### config.mk
export PLATFORM = ihp-sg13g2
export DESIGN_NAME = alu_mc
export DESIGN_NICKNAME = d
export VERILOG_FILES = /design/src/rtl/alu_pkg.sv /design/src/rtl/alu_mul_seq.sv /design/src/rtl/alu_mc.sv
export SDC_FILE = /design/constraint.sdc
export NUM_CORES = 1
export LEC_CHECK = 0
export ABC_AREA = 1
export BUFFER_PORTS_ARGS = -buffer_cell sg13g2_buf_4
export CORE_MARGIN = 22
export CORE_UTILIZATION = 40
export CTS_CLUSTER_SIZE = 7
export DETAILED_ROUTE_END_ITERATION = 10
export PLACE_DENSITY = 0.68
export SLEW_MARGIN = 20
export SYNTH_ARGS = -nofsm -noshare
export SYNTH_HDL_FRONTEND = slang
export SYNTH_SLANG_ARGS = --single-unit
### constraint.sdc
create_clock -name clk -period 1.23 [get_ports clk]
set_input_delay 0.123 -clock clk [delete_from_list [all_inputs] [get_ports clk]]
set_output_delay 0.123 -clock clk [all_outputs]
set_load 0.1 [all_outputs]
### src/rtl/alu_pkg.sv
// Shared types for the multi-cycle accumulator ALU: opcodes, FSM states, flag bit positions.
package alu_pkg;

  typedef enum logic [3:0] {
    OP_NOP   = 4'h0,
    OP_LOAD  = 4'h1,
    OP_ADD   = 4'h2,
    OP_SUB   = 4'h3,
    OP_AND   = 4'h4,
    OP_OR    = 4'h5,
    OP_XOR   = 4'h6,
    OP_NOT   = 4'h7,
    OP_SHR   = 4'h8,
    OP_SHL   = 4'h9,
    OP_LDI   = 4'hA,
    OP_ADDI  = 4'hB,
    OP_STORE = 4'hC,
    OP_ASRN  = 4'hD,
    OP_MUL   = 4'hE,
    OP_PASS  = 4'hF
  } opcode_t;

  typedef enum logic [1:0] {
    IDLE = 2'd0,
    BUSY = 2'd1,
    DONE = 2'd2
  } state_t;

  localparam int FLAG_Z = 3;
  localparam int FLAG_N = 2;
  localparam int FLAG_C = 1;
  localparam int FLAG_V = 0;

  // Opcode fields wider than four bits map codes above 15 onto pass-A.
  function automatic opcode_t decode_op(input logic [31:0] field);
    logic [31:0] f;
    f = field;
    return (f < 32'd16) ? opcode_t'(f[3:0]) : OP_PASS;
  endfunction

endpackage

### src/rtl/alu_mul_seq.sv
// Iterative signed multiplier: shift-add on magnitudes over DATA_SIZE cycles (built only with ALU_MUL_EN).
module alu_mul_seq
  #(parameter int DATA_SIZE = 8)
  (
    input  logic                 clk,
    input  logic                 rst,
    input  logic                 start,
    input  logic [DATA_SIZE-1:0] a,
    input  logic [DATA_SIZE-1:0] b,
    output logic                 done,
    output logic [DATA_SIZE-1:0] prod,
    output logic                 ovf
  );

  localparam int W  = DATA_SIZE;
  localparam int CW = $clog2(DATA_SIZE);

  logic              busy_q, busy_d;
  logic              neg_q, neg_d;
  logic [CW-1:0]     cnt_q, cnt_d;
  logic [2*W-1:0]    mcand_q, mcand_d;
  logic [2*W-1:0]    acc_q, acc_d;
  logic [W-1:0]      mplier_q, mplier_d;
  logic [W-1:0]      a_mag, b_mag;
  logic [2*W-1:0]    acc_nx, full;

  always_comb begin
    a_mag  = a[W-1] ? -a : a;
    b_mag  = b[W-1] ? -b : b;
    acc_nx = acc_q + (mplier_q[0] ? mcand_q : '0);
    full   = neg_q ? -acc_nx : acc_nx;
    done   = busy_q && (cnt_q == CW'(W-1));
    prod   = full[W-1:0];
    // Fits DATA_SIZE signed only when the upper half plus the sign bit are all equal.
    ovf    = !((&full[2*W-1:W-1]) || !(|full[2*W-1:W-1]));

    busy_d   = busy_q;
    neg_d    = neg_q;
    cnt_d    = cnt_q;
    mcand_d  = mcand_q;
    mplier_d = mplier_q;
    acc_d    = acc_q;
    if (start) begin
      busy_d   = 1'b1;
      neg_d    = a[W-1] ^ b[W-1];
      cnt_d    = '0;
      mcand_d  = (2*W)'(a_mag);
      mplier_d = b_mag;
      acc_d    = '0;
    end else if (busy_q) begin
      acc_d    = acc_nx;
      mcand_d  = mcand_q << 1;
      mplier_d = mplier_q >> 1;
      cnt_d    = cnt_q + CW'(1);
      if (done) busy_d = 1'b0;
    end
  end

  always_ff @(posedge clk or posedge rst) begin
    if (rst) begin
      busy_q   <= 1'b0;
      neg_q    <= 1'b0;
      cnt_q    <= '0;
      mcand_q  <= '0;
      mplier_q <= '0;
      acc_q    <= '0;
    end else begin
      busy_q   <= busy_d;
      neg_q    <= neg_d;
      cnt_q    <= cnt_d;
      mcand_q  <= mcand_d;
      mplier_q <= mplier_d;
      acc_q    <= acc_d;
    end
  end

endmodule

### src/rtl/alu_mc.sv
// Multi-cycle accumulator ALU with registered result/flags and valid/ready on both sides.
// Define ALU_MUL_EN to build the iterative multiplier for opcode 1110; otherwise it passes A.
module alu_mc
  import alu_pkg::*;
  #(
    parameter int DATA_SIZE   = 8,
    parameter int OPCODE_SIZE = 4,
    parameter int INSTR_SIZE  = 12
  )
  (
    input  logic                  clk,
    input  logic                  rst,
    input  logic                  in_valid,
    output logic                  in_ready,
    input  logic [INSTR_SIZE-1:0] instr,
    input  logic [DATA_SIZE-1:0]  acc,
    input  logic [DATA_SIZE-1:0]  mem_data,
    output logic                  out_valid,
    input  logic                  out_ready,
    output logic [DATA_SIZE-1:0]  alu_out,
    output logic                  we_alu,
    output logic [3:0]            flags
  );

  localparam int W     = DATA_SIZE;
  localparam int IMM_W = INSTR_SIZE - OPCODE_SIZE;
  localparam int CW    = $clog2(DATA_SIZE);

  state_t           state_q, state_d;
  opcode_t          op_q, op_d, op_dec;
  logic [W-1:0]     res_q, res_d;
  logic [3:0]       flags_q, flags_d;
  logic             we_q, we_d;
  logic [CW-1:0]    cnt_q, cnt_d;

  logic [OPCODE_SIZE-1:0] op_field;
  logic [W-1:0]     imm_ext, alu_res, asrn_sh;
  logic [W:0]       sum;
  logic             alu_c, alu_v, accept;

`ifdef ALU_MUL_EN
  logic             mul_start, mul_done, mul_ovf;
  logic [W-1:0]     mul_prod;

  assign mul_start = accept && (op_dec == OP_MUL);

  alu_mul_seq #(.DATA_SIZE(DATA_SIZE)) u_mul (
    .clk   (clk),
    .rst   (rst),
    .start (mul_start),
    .a     (acc),
    .b     (mem_data),
    .done  (mul_done),
    .prod  (mul_prod),
    .ovf   (mul_ovf)
  );
`endif

  function automatic logic [3:0] mk_flags(input logic [W-1:0] r, input logic c, input logic v);
    logic [3:0] f;
    f         = '0;
    f[FLAG_Z] = (r == '0);
    f[FLAG_N] = r[W-1];
    f[FLAG_C] = c;
    f[FLAG_V] = v;
    return f;
  endfunction

  // Single-cycle datapath, evaluated on the live operands so the result is captured at accept.
  always_comb begin
    op_field = instr[INSTR_SIZE-1 -: OPCODE_SIZE];
    op_dec   = decode_op(32'(op_field));
    imm_ext  = W'($signed(instr[IMM_W-1:0]));
    // NOTE: every combinational output gets a default first, so no path can infer a latch.
    sum      = '0;
    alu_res  = acc;
    alu_c    = 1'b0;
    alu_v    = 1'b0;
    unique case (op_dec)
      OP_LOAD:  alu_res = mem_data;
      OP_ADD: begin
        sum     = {1'b0, acc} + {1'b0, mem_data};
        alu_res = sum[W-1:0];
        alu_c   = sum[W];
        alu_v   = (acc[W-1] == mem_data[W-1]) && (alu_res[W-1] != acc[W-1]);
      end
      OP_SUB: begin
        sum     = {1'b0, acc} - {1'b0, mem_data};
        alu_res = sum[W-1:0];
        alu_c   = !sum[W];
        alu_v   = (acc[W-1] != mem_data[W-1]) && (alu_res[W-1] != acc[W-1]);
      end
      OP_AND:   alu_res = acc & mem_data;
      OP_OR:    alu_res = acc | mem_data;
      OP_XOR:   alu_res = acc ^ mem_data;
      OP_NOT:   alu_res = ~acc;
      OP_SHR: begin
        alu_res = {1'b0, acc[W-1:1]};
        alu_c   = acc[0];
      end
      OP_SHL: begin
        alu_res = {acc[W-2:0], 1'b0};
        alu_c   = acc[W-1];
      end
      OP_LDI:   alu_res = imm_ext;
      OP_ADDI: begin
        sum     = {1'b0, acc} + {1'b0, imm_ext};
        alu_res = sum[W-1:0];
        alu_c   = sum[W];
        alu_v   = (acc[W-1] == imm_ext[W-1]) && (alu_res[W-1] != acc[W-1]);
      end
      default:  alu_res = acc;
    endcase
  end

  always_comb begin
    in_ready = (state_q == IDLE) || ((state_q == DONE) && out_ready);
    accept   = in_valid && in_ready;
    asrn_sh  = {res_q[W-1], res_q[W-1:1]};

    state_d  = state_q;
    op_d     = op_q;
    res_d    = res_q;
    flags_d  = flags_q;
    we_d     = we_q;
    cnt_d    = cnt_q;

    unique case (state_q)
      BUSY: begin
        if (op_q == OP_ASRN) begin
          res_d = asrn_sh;
          cnt_d = cnt_q - CW'(1);
          if (cnt_q == CW'(1)) begin
            state_d = DONE;
            flags_d = mk_flags(asrn_sh, res_q[0], 1'b0);
          end
        end
`ifdef ALU_MUL_EN
        else if (mul_done) begin
          state_d = DONE;
          res_d   = mul_prod;
          flags_d = mk_flags(mul_prod, 1'b0, mul_ovf);
        end
`endif
      end
      DONE: begin
        if (out_ready) begin
          state_d = IDLE;
          we_d    = 1'b0;
        end
      end
      default: ;
    endcase

    if (accept) begin
      op_d = op_dec;
      we_d = (op_dec == OP_STORE);
      if ((op_dec == OP_ASRN) && (imm_ext[CW-1:0] != '0)) begin
        state_d = BUSY;
        res_d   = acc;
        cnt_d   = imm_ext[CW-1:0];
      end
`ifdef ALU_MUL_EN
      else if (op_dec == OP_MUL) begin
        state_d = BUSY;
      end
`endif
      else begin
        state_d = DONE;
        res_d   = alu_res;
        flags_d = mk_flags(alu_res, alu_c, alu_v);
      end
    end
  end

  // NOTE: sequential state uses non-blocking assignment only; the comb blocks above use blocking.
  always_ff @(posedge clk or posedge rst) begin
    if (rst) begin
      state_q <= IDLE;
      op_q    <= OP_NOP;
      res_q   <= '0;
      flags_q <= '0;
      we_q    <= 1'b0;
      cnt_q   <= '0;
    end else begin
      state_q <= state_d;
      op_q    <= op_d;
      res_q   <= res_d;
      flags_q <= flags_d;
      we_q    <= we_d;
      cnt_q   <= cnt_d;
    end
  end

  assign out_valid = (state_q == DONE);
  assign alu_out   = res_q;
  assign flags     = flags_q;
  assign we_alu    = we_q;

endmodule

==> results of run 1 <==
## state kept, by name, indices dropped and copies added (netlist names)
name	flops
op_q	4
cnt_q	3
alu_out	8
we_alu	1
flags	4
state_q	2
## per-stage QoR
stage                     cells  hold WS, ps  total power [mW]  util, %  setup slack (ps)
after global routing        617        195.7             3.916    57.10            -150.4
after detailed placement    590        284.1             3.364    53.32            -269.7
after CTS                   604        179.8             3.703    55.33            -17.25
after floorplan             435        237.1             2.785        -            -263.4
final                       617        185.7             3.720    57.10            -35.82
after global placement      590        279.0             3.335    53.32            -247.3
## critical path: cells and delay by family
family | cells | cell delay (ps)
buf+inv | 2 | 150
simple gates | 16 | 1060
## synthesized netlist by cell type (3+ instances only)
master	number	area, um2
a21oi_1	24	217.7
a221oi_1	3	43.55
a22oi_1	22	238.7
and2_1	3	27.22
buf_1	3	21.77
buf_4	3	43.55
dfrbpq_1	22	1078
inv_1	53	288.5
inv_2	4	29.03
nand2_1	86	624.2
nand2_2	28	304.8
nand2b_1	13	117.9
nand3_1	40	362.9
nand3b_1	3	38.10
nand4_1	5	54.43
nor2_1	51	370.1
nor2_2	4	43.55
nor2b_1	9	81.65
nor2b_2	3	38.10
nor3_1	8	72.58
o21ai_1	25	226.8
xnor2_1	8	116.1
xor2_1	4	58.06
## layout make-up
| class | instances | area [um2] | area share (%) |
|---|---|---|---|
| clock buffers | 5 | 72.58 | 1.112 |
| repair buffers | 185 | 1789 | 27.41 |
| multi-input cells | 345 | 3233 | 49.54 |
| inverters | 58 | 342.9 | 5.254 |
| flip-flops and latches | 22 | 1078 | 16.51 |
| clock inverters | 2 | 10.89 | 0.1668 |
## metal layers
| layer | global-route usage [%] | wire [um] | share of wire [%] |
|---|---|---|---|
| Metal5 | 0 | 0 | 0 |
| Metal4 | 0.1380 | 604 | 5.0 |
| Metal3 | 10.46 | 5045 | 42 |
| Metal2 | 18.34 | 6427 | 53 |
## power by group through the flow
| stage | clock [mW] | sequential, mW | combinational (mW) |
|---|---|---|---|
| after floorplan | 0 | 2.04 | 0.750 |
| after global placement | 0 | 1.53 | 1.81 |
| after detailed placement | 0 | 1.53 | 1.83 |
| after CTS | 0.316 | 1.52 | 1.87 |
| after global routing | 0.340 | 1.54 | 2.03 |
| final | 0.312 | 1.52 | 1.89 |
## cell families after synthesis
logic type | count (synthesis) | share of synthesized area [%]
flops | 22 | 23.00
buf+inv | 68 | 10.57
xor+xnor | 12 | 3.717
compound gates | 77 | 16.36
simple gates | 256 | 46.35
## timing repair
| item | 4_1_cts | 5_1_grt |
|---|---|---|
| setup endpoints to repair | 4 | 12 |
| gates resized for setup | 15 | 22 |
| pin swaps | 10 | 19 |
| cloned | 0 | 0 |
| setup buffers | 7 | 13 |
## placed cells by master (no fill, tap or decap)
cell and n:
a221oi_1 3, buf_8 4, nand2_1 75, nand2_2 39
nand4_1 5, and2_1 3, xor2_1 4, buf_4 46
nor2b_1 9, inv_2 12, nor3_2 2, inv_1 47
nor3_1 6, nand2b_2 1, a21oi_1 22, nand3b_1 3
nand3_1 40, a21oi_2 3, a22oi_1 22, nor2_2 16
nor2_1 39, nor4_1 1, buf_2 4, o21ai_1 25
xnor2_1 8, buf_1 134, buf_16 2, a21o_1 2
nand2b_1 13, nor2b_2 3, inv_4 1, dfrbpq_1 22
nor4_2 1
## how the worst min path moves through the flow
stage                                    from             endpoint  slack, ps
after global routing                 instr[1]   cnt_q[1]$_DFF_PP0_        200
after global placement    op_q[0]$_DFFE_PP0P_  op_q[0]$_DFFE_PP0P_        280
final                                instr[9]  op_q[1]$_DFFE_PP0P_        190
after floorplan                      instr[1]   cnt_q[1]$_DFF_PP0_        240
after CTS                           instr[10]  op_q[2]$_DFFE_PP0P_        180
after detailed placement  op_q[1]$_DFFE_PP0P_  op_q[1]$_DFFE_PP0P_        280
==> metrics.txt, run 1 <==
design area=6526 um2; RSZ-0062 raised after global routing=yes; number of H-tree levels=2; setup_tns=-102.7 ps; Static Leakage=339.1 nW; nets=649; clk buf depth=2; clock period minus worst slack=around 1300 ps; origin of the critical flop-to-flop path=state_q[1]$_DFFE_PP0P_; Worst-path clk slew=40 ps; Overflow after GRT=0; Hold-fix buffers, CTS=0; outcome=finished with violations; n_taps=0; max-fanout violation count=0; final slew viol count=0; fmax=0.7900 GHz; Worst Tran Pin Value=236.4 ps; Critical Path Sink=flags[2]$_DFF_PP0_; post-route setup slack=-35.82 ps; Logic pwr share=50.7%; Yosys reg bits=22; clk sinks=22; Inserted Clock Buffers=5; Mapped Cells=435; Fin. Hold Viols=0; final RePlAce weighted congestion=0.5156; area of the core=11430 um2; worst r2r dst=flags[3]$_DFF_PP0_; failing checks=setup timing; via count=3402; routed vias/inst=5.514; WL final=12.08 mm; Die Span Y=152.2 um; Ant. Diodes=0; max_cap viols=0; largest net degree at the start of global routing=9; Yosys Warn Count=1; hold path cells=4; worst reg-to-reg setup slack=around 40 ps; mapped cell area=4687 um2; Setup crit start=acc[2]; Iteration-0 DRC Markers=around 230; layout cell share with drive strength beyond 1=21.72%; Post-Syn Nets=467; CTS root buf=buf_4; min-delay worst type=in -> reg; Unique masters post-synth=31; Die ar.=23180 um2; # port buffers=between 40 and 50; Rel. slew slack=90.57%; DRT Pass-1 Iters=4; setup violators final=3; CTS tree=done; ANT nets after route=0; Fillers=around 700; Initial Utilization=41.00%; Tcrit/Tclk final=102.9%; clock power share=under 10%; ys flop type=dfrbpq_1; GRT Overall Usage=6.987%; reg2reg path depth=13; slowest CP cell=nand3_1; post-detail-place hpwl=9.999 mm; DRC errors left=0; P_int=2.161 mW; vias in the first global route=3348; Setup crit end kind=register; Arr. time, crit path=1350 ps; Crit path required time=1310 ps; sequential share of the synthesized area=a little under a quarter; Switch Pwr=about 1.6 mW; # rows=28; Crit Path Class=in -> reg; mean routed wirelength per cell=19.57 um; synthesized area per cell=10.77 um2; IO Pins=between 40 and 50; first-pass GRT wire length=19.36 mm; sw frac=between 40% and 50%; layout overhead on the synthesized area=39.26%; CP peak stage delay=160 ps; chip width=152.2 um; Flop pwr share=40.9%; PD cells=570.0 nW/um2; crit-path most repeated cell=nand2_2; initial antenna violation count=0; later-pin clock latency in the skew report=190 ps; Worst VDD drop=0.01232 V; critical-path cell list=buf_8 > nand2_2 > nor2b_2 > buf_2 > nand2_2 > nand2_2 > nand2_2 > nand3_1 > nand3_1 > nand2_2 > nand2_2 > nand2_2 > nand2_2 > nor2b_1 > nor2_1 > nand2_2 > nand2_2 > nand2b_2; Critical Path Fanout Max=5; clk_skew=2.999 ps; area post-placement=6095 um2; Critical Path Start Type=input port
No activity file was read; power rests on OpenSTA's default activity.
==> inputs of run 2 (changes only) <==
CORE_UTILIZATION = 45   (was 40)
PLACE_DENSITY = 0.75   (was 0.68)
==> run 2 against run 1 <==
  * Sequential share of layout area grew 0.10 points
  * Worst hold slack improved by 4.7 ps
  * Register-to-register slack about the same
  * Routed wire length increased by 0.20%
  * Clock power is 2% lower
  * Via count is 2.0% higher
  * Global-route usage is 0.49 points higher
  * Cell count is 0.49% lower
  * The flow still finishes with violations (setup timing)
  * Setup slack worse by 56 ps
==> metrics.txt, run 2 (synthesis results as in run 1) <==
max-fanout violation count=0; clk_skew=about 1.3 ps; Critical Path Start Type=input port; Worst VDD drop=0.02147 V; critical hold path startpoint=instr[11]; final RePlAce weighted congestion=0.5149; Die ar.=21330 um2; largest net degree at the start of global routing=9; most frequent cells in the layout=buf_1, nand2_1, buf_4; total power=around 3.7 mW; nets=~650; layout overhead on the synthesized area=38.40%; Ant. Diodes=0; ANT nets after route=0; setup_tns=-131.5 ps; Fillers=583; clock power share=8.2%; DRC errors left=0; Hold Slack=between 150 and 200 ps; Switch Pwr=1.557 mW; GRT Overall Usage=7.481%; Crit path required time=approximately 1300 ps; final slew viol count=0; worst r2r dst=flags[3]$_DFF_PP0_; number of H-tree levels=2; min-delay worst type=in -> reg; mean routed wirelength per cell=19.71 um; Crit Path Class=in -> reg; Arr. time, crit path=1390 ps; commonest non-fill, non-tap cell in the layout=buf_1; layout cell share with drive strength beyond 1=between 20% and 30%; Iteration-0 DRC Markers=216; failing checks=setup timing; DRT Pass-1 Iters=4; routed vias/inst=about 5.6; fmax=0.7567 GHz; n_taps=0; worst reg-to-reg setup slack=50 ps; Rel. slew slack=between 80 and 90%; CP peak stage delay=140 ps; WL final=12.10 mm; fin cells=614; CP bufs+invs=6; # port buffers=between 40 and 50; PD cells=~570 nW/um2; first-pass GRT wire length=~19 mm; vias in the first global route=3242; IO Pins=47; via count=between 3000 and 4000; Static Leakage=around 260 nW; origin of the critical flop-to-flop path=state_q[1]$_DFFE_PP0P_; RSZ-0062 raised after global routing=yes; clk buf depth=2; initial antenna violation count=0; setup violators final=4; Setup crit end kind=register; sw frac=41.86%; post-route setup slack=-91.57 ps; Overflow after GRT=0; Worst-path clk slew=40 ps; CTS tree=done; Fin. Hold Viols=0; Logic pwr share=50.8%; hold path cells=4; critical-path cell list=buf_4 > inv_1 > nor2_2 > buf_1 > nand3_1 > inv_2 > buf_1 > nand2_1 > nand3_1 > nor3_2 > nand4_1 > buf_2 > nor2_2 > nand2_1 > nor2_1 > a21oi_1 > a21oi_1; later-pin clock latency in the skew report=190 ps; Initial Utilization=between 40% and 50%; Critical Path Fanout Max=4; slowest CP cell=nand4_1; area of the core=10000 um2; reg2reg path depth=13; dpl cells=around 590; clk sinks=22; Worst Tran Pin Value=251.9 ps; # rows=26; Inserted Clock Buffers=5; outcome=finished with violations; clock period minus worst slack=1322 ps; CP top delay family=simple AND/OR/NAND/NOR gates; max_cap viols=0; chip width=146.1 um; post-detail-place hpwl=9.826 mm; Tcrit/Tclk final=107.4%; Flop pwr share=40.9%; max FFs per register=8; Die Span Y=146.1 um; Hold EP=op_q[3]$_DFFE_PP0P_; P_int=2.163 mW; CTS root buf=buf_4
-- run 2: changes by cell type in the layout (fill, tap and decap cells not counted), sizes merged --
cell / previous run / this run
buf: 190 / 187
-- run 2: repair_timing --
action                     CTS  global route
setup endpoints to repair    5            12
hold endpoints to repair     0             0
hold buffers                 0             0
resized for setup           12            34
pin swaps                   11            15
setup buffers                9            12
-- run 2: power by group through the flow --
stage | logic [mW] | clock network [mW] | registers (mW)
floorplan | 0.750 | 0 | 2.04
global placement | 1.80 | 0 | 1.53
detailed placement | 1.83 | 0 | 1.54
CTS | 1.86 | 0.316 | 1.53
global route | 2.02 | 0.337 | 1.55
finish | 1.89 | 0.306 | 1.52
-- run 2: cell type report --
type | instances | area, um2 | share of cell area [%]
multi-input cells | 345 | 3250 | 50.10
repair buffers | 182 | 1729 | 26.66
flip-flops and latches | 22 | 1078 | 16.62
inverters | 58 | 346.6 | 5.343
clock buffers | 5 | 72.58 | 1.119
clock inverters | 2 | 10.89 | 0.1678
-- run 2: metal layers --
metal / routed length [um] / track usage, %
Metal5: 0 / 0
Metal4: 750 / 0.06488
Metal3: 5068 / 11.23
Metal2: 6283 / 19.66
-- run 2: worst max-delay path by stage --
stage                                 startpoint                  to  cells past startpoint
after CTS                                 acc[0]  flags[0]$_DFF_PP0_                     17
after detailed placement               instr[10]  flags[3]$_DFF_PP0_                     17
after floorplan           state_q[1]$_DFFE_PP0P_  flags[3]$_DFF_PP0_                     13
final                                  instr[10]  flags[3]$_DFF_PP0_                     17
after global routing                   instr[10]  flags[3]$_DFF_PP0_                     17
after global placement                 instr[10]  flags[3]$_DFF_PP0_                     16
-- run 2: stage by stage --
stage	setup WS, ps	area [um2]	utilization (%)
after floorplan	-263.4	4710	-
final	-91.57	6486	64.86
after global placement	-248.1	6067	60.67
after global routing	-175.9	6486	64.86
after detailed placement	-281.2	6067	60.67
after CTS	-11.76	6291	62.90
-- run 2: tightest hold or removal path, stage by stage --
cell and delay, ps:
buf_4 70, inv_2 40, buf_1 60, o21ai_1 50
